File: config.mk
export PLATFORM = asap7
export DESIGN_NAME = sq_err_window_ctrl
export DESIGN_NICKNAME = d
export VERILOG_FILES = /design/src/rtl/sq_err_window_ctrl.sv
export SDC_FILE = /design/constraint.sdc
export NUM_CORES = 1
export LEC_CHECK = 0
export ABC_AREA = 1
export BUFFER_PORTS_ARGS = -buffer_cell BUFx2_ASAP7_75t_R
export CAP_MARGIN = 40
export CORE_MARGIN = 1.5
export CORE_UTILIZATION = 35
export CORNER = BC
export CTS_BUF_LIST = BUFx4_ASAP7_75t_R
export CTS_CLUSTER_SIZE = 20
export DETAILED_ROUTE_END_ITERATION = 10
export PLACE_DENSITY = 0.56
export SETUP_SLACK_MARGIN = 50.0
export SLEW_MARGIN = 30
export SYNTH_ARGS = -nofsm -noshare
export SYNTH_HDL_FRONTEND = slang
export SYNTH_SLANG_ARGS = --single-unit
File: constraint.sdc
# times in ps, capacitances in fF
create_clock -name clk_i -period 210 [get_ports clk_i]
set_clock_uncertainty 15 [all_clocks]
set_input_delay 52.5 -clock clk_i [delete_from_list [all_inputs] [get_ports clk_i]]
set_output_delay 52.5 -clock clk_i [all_outputs]
set_load 2 [all_outputs]
File: src/rtl/sq_err_window_ctrl.sv
// Symbol-window controller for a squared-error accumulator: primes the pipeline, pulses clear_accum at each window boundary and captures the window sum behind a valid/ready handshake.
// Optional build macro SQ_ERR_AVG_EN replaces the raw capture with a running average (alpha = 1/4).
module sq_err_window_ctrl #(
  parameter int WIN_LEN = 1024
) (
  input  logic               clk_i,
  input  logic               reset_i,
  input  logic               clk_en_i,
  input  logic               enable_i,
  input  logic signed [38:0] sq_err_in_i,
  output logic               acc_clk_en_o,
  output logic               clear_accum_o,
  output logic signed [38:0] result_o,
  output logic               result_valid_o,
  input  logic               result_ready_i,
  output logic               overrun_o,
  output logic [15:0]        win_count_o
);

  localparam int CW = $clog2(WIN_LEN);
  localparam logic [CW-1:0] LAST = CW'(WIN_LEN - 1);

  typedef enum logic [1:0] {IDLE, PRIME, RUN, CAPT} state_t;

  state_t             state_q, state_d;
  logic [CW-1:0]      sym_cnt_q, sym_cnt_d;
  logic               prime_q, prime_d;
  logic signed [38:0] result_q;
  logic signed [38:0] cap_val;
  logic               valid_q, overrun_q;
  logic [15:0]        win_cnt_q;
  logic               capt, xfer;

  always_comb begin
    state_d       = state_q;
    sym_cnt_d     = sym_cnt_q;
    prime_d       = prime_q;
    clear_accum_o = 1'b0;
    acc_clk_en_o  = 1'b0;
    case (state_q)
      IDLE: begin
        if (enable_i) begin
          state_d   = PRIME;
          sym_cnt_d = '0;
          prime_d   = 1'b0;
        end
      end
      PRIME: begin
        acc_clk_en_o = clk_en_i;
        if (!enable_i) begin
          state_d = IDLE;
        end else if (clk_en_i) begin
          // Second strobe flushes multiplier pipeline garbage; no capture follows.
          if (prime_q) begin
            clear_accum_o = 1'b1;
            state_d       = RUN;
            sym_cnt_d     = '0;
          end else begin
            prime_d = 1'b1;
          end
        end
      end
      RUN, CAPT: begin
        acc_clk_en_o = clk_en_i;
        if (!enable_i) begin
          state_d = IDLE;
        end else begin
          state_d = RUN;
          if (clk_en_i) begin
            if (sym_cnt_q == LAST) begin
              clear_accum_o = 1'b1;
              sym_cnt_d     = '0;
              state_d       = CAPT;
            end else begin
              sym_cnt_d = sym_cnt_q + CW'(1);
            end
          end
        end
      end
      default: state_d = IDLE;
    endcase
  end

  // The CAPT cycle always captures, even if enable has just dropped.
  assign capt = (state_q == CAPT);
  assign xfer = valid_q && result_ready_i;

`ifdef SQ_ERR_AVG_EN
  logic               avg_init_q;
  logic signed [40:0] avg_diff, avg_step, avg_sum;
  always_comb begin
    avg_diff = {{2{sq_err_in_i[38]}}, sq_err_in_i} - {{2{result_q[38]}}, result_q};
    avg_step = avg_diff >>> 2;
    avg_sum  = {{2{result_q[38]}}, result_q} + avg_step;
    cap_val  = avg_init_q ? avg_sum[38:0] : sq_err_in_i;
  end
  always_ff @(posedge clk_i) begin
    if (!reset_i) avg_init_q <= 1'b0;
    else if (capt) avg_init_q <= 1'b1;
  end
`else
  assign cap_val = sq_err_in_i;
`endif

  always_ff @(posedge clk_i) begin
    if (!reset_i) begin
      state_q   <= IDLE;
      sym_cnt_q <= '0;
      prime_q   <= 1'b0;
      result_q  <= '0;
      valid_q   <= 1'b0;
      overrun_q <= 1'b0;
      win_cnt_q <= '0;
    end else begin
      state_q   <= state_d;
      sym_cnt_q <= sym_cnt_d;
      prime_q   <= prime_d;
      if (capt) begin
        result_q  <= cap_val;
        valid_q   <= 1'b1;
        win_cnt_q <= win_cnt_q + 16'd1;
        if (valid_q && !result_ready_i) overrun_q <= 1'b1;
      end else if (xfer) begin
        valid_q <= 1'b0;
      end
    end
  end

  assign result_o       = result_q;
  assign result_valid_o = valid_q;
  assign overrun_o      = overrun_q;
  assign win_count_o    = win_cnt_q;

endmodule

After elaboration in Yosys (flattened, before gate mapping). Index checks and enable logic that the tools add are counted. W data, S select, Z words.

Flip-flop bits (word level): 70. Input port bits: 44. Output and inout bits: 59. Logic and storage cells: 63.

$add $sub $neg: 2. Equality and inequality tests: 12. Muxes and demuxes: 30. Reduce and logical (&&, ||, !) cells: 12.

Operators with widths (count): $mux W10 (7); $pmux W10 S3 (1); $add A16 B1 Y16 const B (1); $mux W1 (14); $ne A2 B2 Y1 const B (6); $add A10 B1 Y10 const B (1); $eq A10 B10 Y1 const B (1); $mux W2 (5); $ne A3 B3 Y1 const B (2); $pmux W2 S3 (1); $reduce_and A6 Y1 (1); $eq A2 B2 Y1 const B (2); $pmux W1 S2 (2); $reduce_and A4 Y1 (1); $reduce_bool A2 Y1 (2); $reduce_and A3 Y1 (1); $reduce_or A3 Y1 (1); $eq A2 B1 Y1 const B (1); $logic_and A1 B1 Y1 (2); $logic_not A2 Y1 (1); $reduce_and A2 Y1 (1); $reduce_or A2 Y1 (1); $logic_not A1 Y1 (1).

Logic depth before layout (Yosys ltp). Gate-level depths: netlist of run 1.

Depth after elaboration: 5. Depth in mapped cells: 9. Gate-level depth less buffers: 8.

Worst setup path before layout of run 1. OpenSTA, ideal clock, no wires.

Kind: reg-to-output. Start: reg sym_cnt_q[0]. End: out clear_accum_o. Arrival time: 129.8 ps. Data required time: 142.5 ps. Path slack: 12.6 ps. Stages on the path, launching flop included: 6. Buffers on the path: 0. Cells stage by stage: DFFHQNx1 > NOR2x2 > NAND2x1 > NOR2x1 > NAND2x1 > AOI21x1.

Cells in the longest elaborated chain, start to end: 5.

RTL lines: start: declaration (line 26) `logic [CW-1:0] sym_cnt_q, sym_cnt_d;`; start signal: assignment (line 116) `sym_cnt_q <= sym_cnt_d;`; $eq A10 B10 Y1 (line 70) `if (sym_cnt_q == LAST) begin`; $mux W1 (line 70); $mux W1 (line 69) `if (clk_en_i) begin`; $mux W1 (line 65) `if (!enable_i) begin`; $pmux W1 S2 (line 40) `case (state_q)`; end: declaration (line 12) `output logic clear_accum_o,`.

Every way passes these cells.

Worst setup path in the final report of run 1.
Start: reg sym_cnt_q[5]. End: out clear_accum_o.

Same word-level chain as after synthesis.

==> impl_metrics.json, run 1 <==
{
  "place_congestion": 0.526,
  "cp-start-kind": "flop",
  "multi_input_area_um2": 22.3,
  "finish.net_count": 629,
  "drtIter0Drc": 42,
  "die_y_um": 14.5,
  "worst_hold_path_type": "input pin to flop",
  "portBuffers": 102,
  "async_reset_ff_frac": 0,
  "fmax_ghz": 4.19,
  "ant_nets": 0,
  "htree_num_levels": 3,
  "hold_ws_ps": 3.66,
  "grt_overflow_total": 0,
  "clock_sinks": 70,
  "synthCells": 367,
  "ys_warn_count": 1,
  "timing.rr.start": "state_q[1]$_SDFFE_PN0P_",
  "vias": 3850,
  "grt_pass1_wl_um": 1790,
  "power_per_cell_area_mw_per_mm2": 12200,
  "areaGrowthSynthToFinish_pct": 54.2,
  "dp_slack_ps": 2.96,
  "worstPathMaxFanout": 2,
  "drtPass1Iterations": 2,
  "tritoncts": "done",
  "cp-startpoint": "sym_cnt_q[5]$_SDFFE_PN0P_",
  "yosys-top-cells-count": "OA21x2 (87), DFFHQNx1 (70), INVx1 (65)",
  "maxSlewHeadroom": 0.750,
  "numCtsBuffers": 9,
  "remaining_drc_errors": 0,
  "required_ps": 143,
  "fp-row-count": 42,
  "wire_per_inst_um": 1.72,
  "vdd_drop_max_mv": 4.62,
  "synthFlopType": "DFFHQNx1",
  "final-setup-viol-count": 27,
  "seq_area_frac_synth": 0.439,
  "seqCellArea_um2": 20.5,
  "rrSetupSlack_ps": -7,
  "finalMaxSlewViolations": 0,
  "endpoint_kind": "primary output",
  "maxCapViolCount": 0,
  "tns_ps": -116,
  "synth_area_leaders": "DFFHQNx1 (44%), OA21x2 (19%), INVx1 (6.1%)",
  "dp_hpwl_um": 731,
  "timing.rr.end": "result_o[15]$_SDFFE_PN0P_",
  "arrival_ps": 171,
  "fp.dieArea_um2": 211,
  "cp-endpoint": "clear_accum_o",
  "pin_count": 103,
  "leakagePower_nw": 60.3,
  "status": "finished with violations",
  "worst_slew_pin_slew_ps": 80.0,
  "coreArea_um2": 130,
  "drive_gt1_frac": 0.639,
  "stdcell_count": 674,
  "post_synth.cell_area_avg_um2": 0.127,
  "worstSetupPathType": "flop to primary output",
  "dp.cells": 549,
  "vias_per_cell": 5.71,
  "finalHoldViolations": 0,
  "initial_utilization": 0.357,
  "grt_use_total": 0.0668,
  "ys_types": 25,
  "clk_latency_ps": 47,
  "die_x_um": 14.5,
  "nFillCells": 713,
  "synth_top_cell_by_area": "DFFHQNx1",
  "violations": "negative setup slack",
  "finalWorstSetupSlack_ps": -28.4,
  "fin_crit_sh": 1.14,
  "synth-seq-cells": 70,
  "synth_area_um2": 46.5,
  "grt_max_degree": 47,
  "n_antenna_cell": 0,
  "clk_pin_slew_ps": 17,
  "synth_top_cell_area_share": 0.439,
  "rr_worst_depth": 10,
  "synthesis.nets": 411,
  "routed_wl_um": 1160,
  "cts_buffer_depth": 2,
  "min_period_ps": 238,
  "rsz0062_at_grt": "true",
  "root_buffer": "BUFx4",
  "synth_most_common_cell": "OA21x2",
  "grt_pass1_vias": 3635
}
-- power by group --
| part | internal (mW) | switching, mW | leakage (nW) |
|---|---|---|---|
| registers | 0.503 | 0.00123 | 11.7 |
| clock network | 0.123 | 0.182 | 0.973 |
| logic | 0.0325 | 0.0319 | 47.6 |
-- cell usage in the layout (no fill, tap or decap) --
cell      count
AND3x4        1
INVx2        13
NOR3x1        3
BUFx4f        1
BUFx3       138
OA211x2       2
BUFx4        10
AND3x2        2
AND3x1        6
NAND2x1      22
NAND2x2       9
BUFx6f       29
NAND3x1       2
BUFx2        47
DFFHQNx2      4
AND2x2        4
DFFHQNx1     66
OR4x1         2
INVx8         1
OR2x2         2
AND2x4        4
NOR3x2        1
OA21x2       87
INVx6         2
OAI21x1      10
BUFx12f       6
NOR2x1       25
INVx5         2
AO21x1        7
INVx3         2
AOI21x1      10
INVx1        60
NOR2x2       10
-- routing by layer --
layer  up-vias  global-route usage  wire [µm]
M1        1588                   -          -
M2        2013               0.153        475
M3         189               0.124        537
M4          60              0.0198         83
M5           0              0.0299         59
M6           0                   0          0
M7           -                   0          0
-- layout make-up --
cell class / instances / area share
Timing Repair Buffer: 221 / 0.299
Clock inverter: 6 / 0.00508
Sequential cell: 70 / 0.285
Multi-Input combinational cell: 209 / 0.311
Tap cell: 84 / 0.0341
Clock buffer: 10 / 0.0142
Inverter: 72 / 0.0488
Timing Repair inverter: 2 / 0.00345
-- registers in the layout, indices dropped and copies added, names as in the netlist --
signal and flops:
result_o 39, win_count_o 16, sym_cnt_q 10, state_q 2, overrun_o 1, prime_q 1
result_valid_o 1
-- cells by family (layout without fill, tap and decap cells) --
| kind of cell | after synthesis | count (layout) | share of synthesized area |
|---|---|---|---|
| flip-flops | 70 | 70 | 0.439 |
| AND/OR/NAND/NOR | 93 | 93 | 0.202 |
| buffers and inverters | 88 | 311 | 0.100 |
| AO/OA/AOI/OAI | 116 | 116 | 0.259 |
-- worst min-delay path by stage --
stage                                             end  slack, ps  depth (start not counted)                   startpoint
after CTS                    result_o[4]$_SDFFE_PN0P_          2                          2               sq_err_in_i[4]
after global routing         result_o[0]$_SDFFE_PN0P_        0.2                          2               sq_err_in_i[0]
after detailed placement  win_count_o[9]$_SDFFE_PN0P_         24                          1  win_count_o[9]$_SDFFE_PN0P_
final                       result_o[30]$_SDFFE_PN0P_          4                          2              sq_err_in_i[30]
after global placement    win_count_o[9]$_SDFFE_PN0P_         24                          1  win_count_o[9]$_SDFFE_PN0P_
after floorplan           win_count_o[9]$_SDFFE_PN0P_         23                          1  win_count_o[9]$_SDFFE_PN0P_
-- worst max-delay path, cell delays in order (launching register included) --
cell and delay (ps):
DFFHQNx2 43, OR2x2 19, OR2x2 19, NOR2x1 9, NAND2x1 10, AOI21x1 9
BUFx3 14
-- stage by stage --
step                utilization  power, mW  area (µm²)
detailed placement        0.436      0.578        56.9
floorplan                     -      0.555        47.6
global placement          0.436      0.578        56.9
global route              0.550      0.899        71.7
CTS                       0.523      0.877        68.2
finish                    0.550      0.874        71.7
-- what timing repair did --
| item | 4_1_cts | 5_1_grt |
|---|---|---|
| setup endpoints to repair | 126 | 127 |
| hold buffers | 0 | 4 |
| resized for setup | 110 | 14 |
| hold endpoints to repair | 0 | 4 |
| gates cloned | 8 | 1 |
| setup buffers | 67 | 29 |
| pin swaps | 54 | 11 |
(Power assumes the default switching activity.)
==> inputs of run 2 (changes only) <==
- CORE_UTILIZATION: 35 -> 40
- GPL_ROUTABILITY_DRIVEN: default -> 1
- PLACE_DENSITY: 0.56 -> 0.63
==> run 2 against run 1 <==
The run still ends with negative setup slack unresolved. Non-clock buffer count is 10 lower. Design area shrank 1.5%. Setup slack better by 1.3 ps. Sequential share of layout area is 0.41 points higher. Sequential power about the same. Critical path depth unchanged. Via count shrank 2.2%. Sequential cell count is the same. Critical path type unchanged.
==> impl_metrics.json, run 2 (same netlist as run 1, synthesis figures left out) <==
{
  "required_ps": 143,
  "tns_ps": -31.8,
  "clk_pin_slew_ps": 19,
  "maxCapViolCount": 0,
  "crit_top_cell": "OR2x2",
  "timing.rr.end": "sym_cnt_q[6]$_SDFFE_PN0P_",
  "layout_commonest_cell": "BUFx3",
  "multi_input_area_um2": 22.4,
  "worst_hold_path_type": "input pin to flop",
  "rr_worst_depth": 9,
  "tritoncts": "done",
  "grt_use_total": 0.0696,
  "drtPass1Iterations": 2,
  "finalWorstSetupSlack_ps": -27.1,
  "worstSetupPathType": "flop to primary output",
  "worstHoldStart": "sq_err_in_i[10]",
  "critical_path.cell_chain": "OR2x2, OR2x2, NOR2x2, NAND2x2, AOI21x1, BUFx3",
  "maxSlewHeadroom": 0.824,
  "htree_num_levels": 3,
  "finalMaxSlewViolations": 0,
  "path_depth": 6,
  "clock_sinks": 70,
  "remaining_drc_errors": 0,
  "worstPathMaxFanout": 2,
  "largest_reg_flops": 39,
  "ant_nets": 0,
  "routed_wl_um": 1100,
  "hold-path-endpoint": "result_o[10]$_SDFFE_PN0P_",
  "leakagePower_nw": 59.8,
  "die_x_um": 13.8,
  "nFillCells": 620,
  "rsz0062_at_grt": "true",
  "place_congestion": 0.512,
  "clk_latency_ps": 46,
  "portBuffers": 102,
  "rrSetupSlack_ps": 7,
  "fin_util": 0.625,
  "n_antenna_cell": 0,
  "root_buffer": "BUFx4",
  "numCtsBuffers": 9,
  "grt_overflow_total": 0,
  "grt_max_degree": 44,
  "seqCellArea_um2": 20.5,
  "final-setup-viol-count": 2,
  "arrival_ps": 170,
  "drtIter0Drc": 27,
  "initial_utilization": 0.411,
  "violations": "negative setup slack",
  "finish.net_count": 617,
  "power_per_cell_area_mw_per_mm2": 12400,
  "die_y_um": 13.8,
  "vdd_drop_max_mv": 7.68,
  "slowest_delay_ps": 43,
  "areaGrowthSynthToFinish_pct": 51.9,
  "finalHoldViolations": 0,
  "grt_pass1_vias": 3572,
  "timing.rr.start": "state_q[1]$_SDFFE_PN0P_",
  "cp-start-kind": "flop",
  "fp.dieArea_um2": 190,
  "vias": 3764,
  "worst_slew_pin_slew_ps": 56.4,
  "crit_buf_inv": 1,
  "pin_count": 103,
  "slowest_stage": "DFFHQNx2",
  "dp_hpwl_um": 716,
  "min_delay_path_depth": 2,
  "coreArea_um2": 113,
  "endpoint_kind": "primary output",
  "min_period_ps": 237,
  "critical_path.top_delay_family": "simple AND/OR/NAND/NOR gates",
  "vias_per_cell": 5.74,
  "wire_per_inst_um": 1.68,
  "fin_crit_sh": 1.13,
  "cts_buffer_depth": 2,
  "drive_gt1_frac": 0.631,
  "fp-row-count": 39,
  "status": "finished with violations",
  "grt_pass1_wl_um": 1740,
  "final_cell_mix": "BUFx3 (136), OA21x2 (87), DFFHQNx1 (67), INVx1 (61), BUFx2 (43)",
  "fmax_ghz": 4.22
}
==> run 2: layout make-up <==
| class | count | share of cell area |
|---|---|---|
| well taps | 78 | 0.0322 |
| multi-input cells | 209 | 0.317 |
| clock buffers | 9 | 0.0130 |
| inverters | 72 | 0.0497 |
| flip-flops and latches | 70 | 0.289 |
| repair buffers | 211 | 0.292 |
| clock inverters | 7 | 0.00701 |
==> run 2: worst reg2reg max path: cells and delay by family (launching register included) <==
| family | cells | stage delay [ps] |
|---|---|---|
| DFF | 1 | 47 |
| and+or+nand+nor | 3 | 32 |
| buffers and inverters | 4 | 48 |
| AOI/OAI and AO/OA | 2 | 53 |
==> run 2: what timing repair did <==
action | CTS | global route
setup buffers | 66 | 21
setup endpoints to repair | 126 | 126
hold buffers | 0 | 0
cloned | 7 | 2
pin swaps | 68 | 40
resized for setup | 109 | 19
==> run 2: metal layers <==
metal | wire [µm] | track usage
M2 | 455 | 0.161
M3 | 509 | 0.130
M7 | 0 | 0
M4 | 77 | 0.0185
M6 | 0 | 0
M5 | 57 | 0.0314
==> run 2: stage by stage <==
step	setup slack (ps)	hold slack, ps	power [mW]	cells	instance area, µm²
after floorplan	21.6	23.0	0.555	367	47.6
after global placement	-1.25	24.2	0.577	544	56.8
after detailed placement	-1.59	24.6	0.577	544	56.8
after CTS	-29.0	2.23	0.883	633	67.6
after global routing	-34.5	0.633	0.901	656	70.7
final	-27.1	3.03	0.878	656	70.7
==> run 2: worst max-delay path by stage <==
| stage | startpoint | to |
|---|---|---|
| 2_1_floorplan | sym_cnt_q[5]$_SDFFE_PN0P_ | clear_accum_o |
| 3_3_place_gp | clk_en_i | clear_accum_o |
| 3_5_place_dp | clk_en_i | clear_accum_o |
| 4_1_cts | sym_cnt_q[5]$_SDFFE_PN0P_ | clear_accum_o |
| 5_1_grt | sym_cnt_q[5]$_SDFFE_PN0P_ | clear_accum_o |
| 6_report | sym_cnt_q[5]$_SDFFE_PN0P_ | clear_accum_o |
==> run 2: where the power goes <==
group          leakage [nW]  internal [mW]  total [mW]  switching, mW
logic                  47.1         0.0310      0.0623         0.0312
registers              11.7          0.502       0.504        0.00120
clock network          1.01          0.118       0.313          0.195
total                  59.8          0.651       0.878          0.227
==> inputs of run 3 (changes only) <==
- CORE_UTILIZATION: 40 -> 32
- PLACE_DENSITY: 0.63 -> 0.53
==> run 3 against run 2 <==
The flow still finishes with violations (negative setup slack). Final cell count grew 0.15%. Critical path type unchanged. Maximum frequency shrank 1.2%. Sequential cell count is the same. Largest power group unchanged. Critical path depth is the same. Highest routed layer unchanged.
==> impl_metrics.json, run 3 (same netlist as run 1, synthesis figures left out) <==
{
  "dp_hpwl_um": 745,
  "vdd_drop_max_mv": 3.24,
  "violations": "negative setup slack",
  "fmax_ghz": 4.17,
  "n_antenna_cell": 0,
  "worst_hold_path_type": "input pin to flop",
  "place_congestion": 0.541,
  "vias": 3677,
  "remaining_drc_errors": 0,
  "grt_use_total": 0.0612,
  "rsz0062_at_grt": "true",
  "maxCapViolCount": 0,
  "nFillCells": 738,
  "vias_per_cell": 5.60,
  "worst_slew_pin_slew_ps": 68.3,
  "min_period_ps": 240,
  "numCtsBuffers": 9,
  "drtIter0Drc": 52,
  "hold_ws_ps": 4.22,
  "fp.dieArea_um2": 227,
  "layout_commonest_cell": "BUFx3",
  "cts_buffer_depth": 2,
  "finalHoldViolations": 0,
  "htree_num_levels": 3,
  "die_y_um": 15.1,
  "maxSlewHeadroom": 0.786,
  "initial_utilization": 0.325,
  "clock_sinks": 70,
  "critical_path.cell_chain": "NOR2x2, NAND2x2, NOR2x2, NAND2x1, AOI21x1, BUFx3",
  "hold_buffers": 0,
  "p_clk_frac": 0.370,
  "worstPathMaxFanout": 2,
  "crit_top_cell": "NOR2x2",
  "swShare": 0.227,
  "coreArea_um2": 143,
  "required_ps": 143,
  "tritoncts": "done",
  "grt_overflow_total": 0,
  "leakagePower_nw": 58.1,
  "pin_count": 103,
  "areaGrowthSynthToFinish_pct": 50.4,
  "routed_wl_um": 1140,
  "critical_path.top_delay_family": "simple AND/OR/NAND/NOR gates",
  "grt_pass1_wl_um": 1760,
  "pwr-share-comb": 0.067,
  "die_x_um": 15.1,
  "power_per_cell_area_mw_per_mm2": 12800,
  "largest_reg_flops": 39,
  "cp-start-kind": "flop",
  "root_buffer": "BUFx4",
  "fp-row-count": 44,
  "clk_latency_ps": 46,
  "p_int_uw": 693,
  "grt_pass1_vias": 3475,
  "portBuffers": 102,
  "multi_input_area_um2": 22.2,
  "dp_slack_ps": -2.16,
  "drive_gt1_frac": 0.622,
  "finalMaxSlewViolations": 0,
  "clk_pin_slew_ps": 16,
  "finalWorstSetupSlack_ps": -29.9,
  "grt_max_degree": 45,
  "final_cell_mix": "BUFx3 (131), OA21x2 (87), DFFHQNx1 (67), INVx1 (60), BUFx2 (43)",
  "seqCellArea_um2": 20.5,
  "ant_nets": 0,
  "endpoint_kind": "primary output",
  "arrival_ps": 172,
  "fin_crit_sh": 1.14,
  "finish.net_count": 608,
  "final-setup-viol-count": 2,
  "power.switching_uw": 204,
  "slowest_stage": "DFFHQNx1",
  "wire_per_inst_um": 1.74,
  "crit_buf_inv": 1,
  "slowest_delay_ps": 47,
  "worstSetupPathType": "flop to primary output",
  "drtPass1Iterations": 2,
  "seq_power_share": 0.562,
  "status": "finished with violations"
}
[run 3: metal layers]
| layer | up-vias | routed length [µm] | global-route usage | share of wire |
|---|---|---|---|---|
| M5 | 0 | 46 | 0.0251 | 0.040 |
| M4 | 56 | 94 | 0.0222 | 0.082 |
| M2 | 1912 | 496 | 0.141 | 0.44 |
| M1 | 1546 | - | - | - |
| M3 | 163 | 502 | 0.111 | 0.44 |
| M6 | 0 | 0 | 0 | 0 |
| M7 | - | 0 | 0 | 0 |
[run 3: worst paths after layout]
kind                                           startpoint                        end  slack, ps  depth (start not counted)
worst max-delay path            sym_cnt_q[1]$_SDFFE_PN0P_              clear_accum_o        -30                          6
worst min register to register  sym_cnt_q[3]$_SDFFE_PN0P_  sym_cnt_q[3]$_SDFFE_PN0P_         32                          2
worst max register to register    state_q[1]$_SDFFE_PN0P_  sym_cnt_q[5]$_SDFFE_PN0P_          6                         10
worst min-delay path                       sq_err_in_i[5]   result_o[5]$_SDFFE_PN0P_          4                          2
[run 3: area by class of cell]
type                    count  area share
flip-flops and latches     70       0.292
inverters                  72      0.0500
clock buffers              14      0.0204
well taps                  88      0.0367
repair inverters            2     0.00250
repair buffers            200       0.279
clock inverters             2     0.00167
multi-input cells         209       0.317
[run 3: metrics by stage]
stage,cells,utilization,power (mW),setup TNS (ps),area (µm²)
after global routing,657,0.489,0.924,-55.0,70.0
after detailed placement,553,0.398,0.578,-2.16,57.0
final,657,0.489,0.898,-33.6,70.0
after floorplan,367,-,0.555,0,47.6
after CTS,634,0.471,0.906,-37.8,67.4
after global placement,553,0.398,0.578,-1.45,57.0
[run 3: power groups by stage]
stage	Sequential, mW	Combinational (mW)	Clock, mW
detailed placement	0.523	0.0542	0
global placement	0.523	0.0544	0
global route	0.504	0.0634	0.356
CTS	0.505	0.0601	0.341
finish	0.505	0.0604	0.332
floorplan	0.523	0.0312	0
[run 3: what timing repair did]
item,CTS,global route
resized for setup,106,10
setup endpoints to repair,126,126
hold endpoints to repair,0,0
setup buffers,57,22
gates cloned,8,1
pin swaps,60,9
[run 3: worst register-to-register path, stage delays in order (launching register included)]
cell      delay, ps
DFFHQNx2         45
BUFx6f           17
INVx6             6
BUFx6f           12
BUFx6f           12
NOR2x2            8
AOI21x1          23
NAND2x2          23
BUFx6f           17
OAI21x1           8
AOI21x1          11
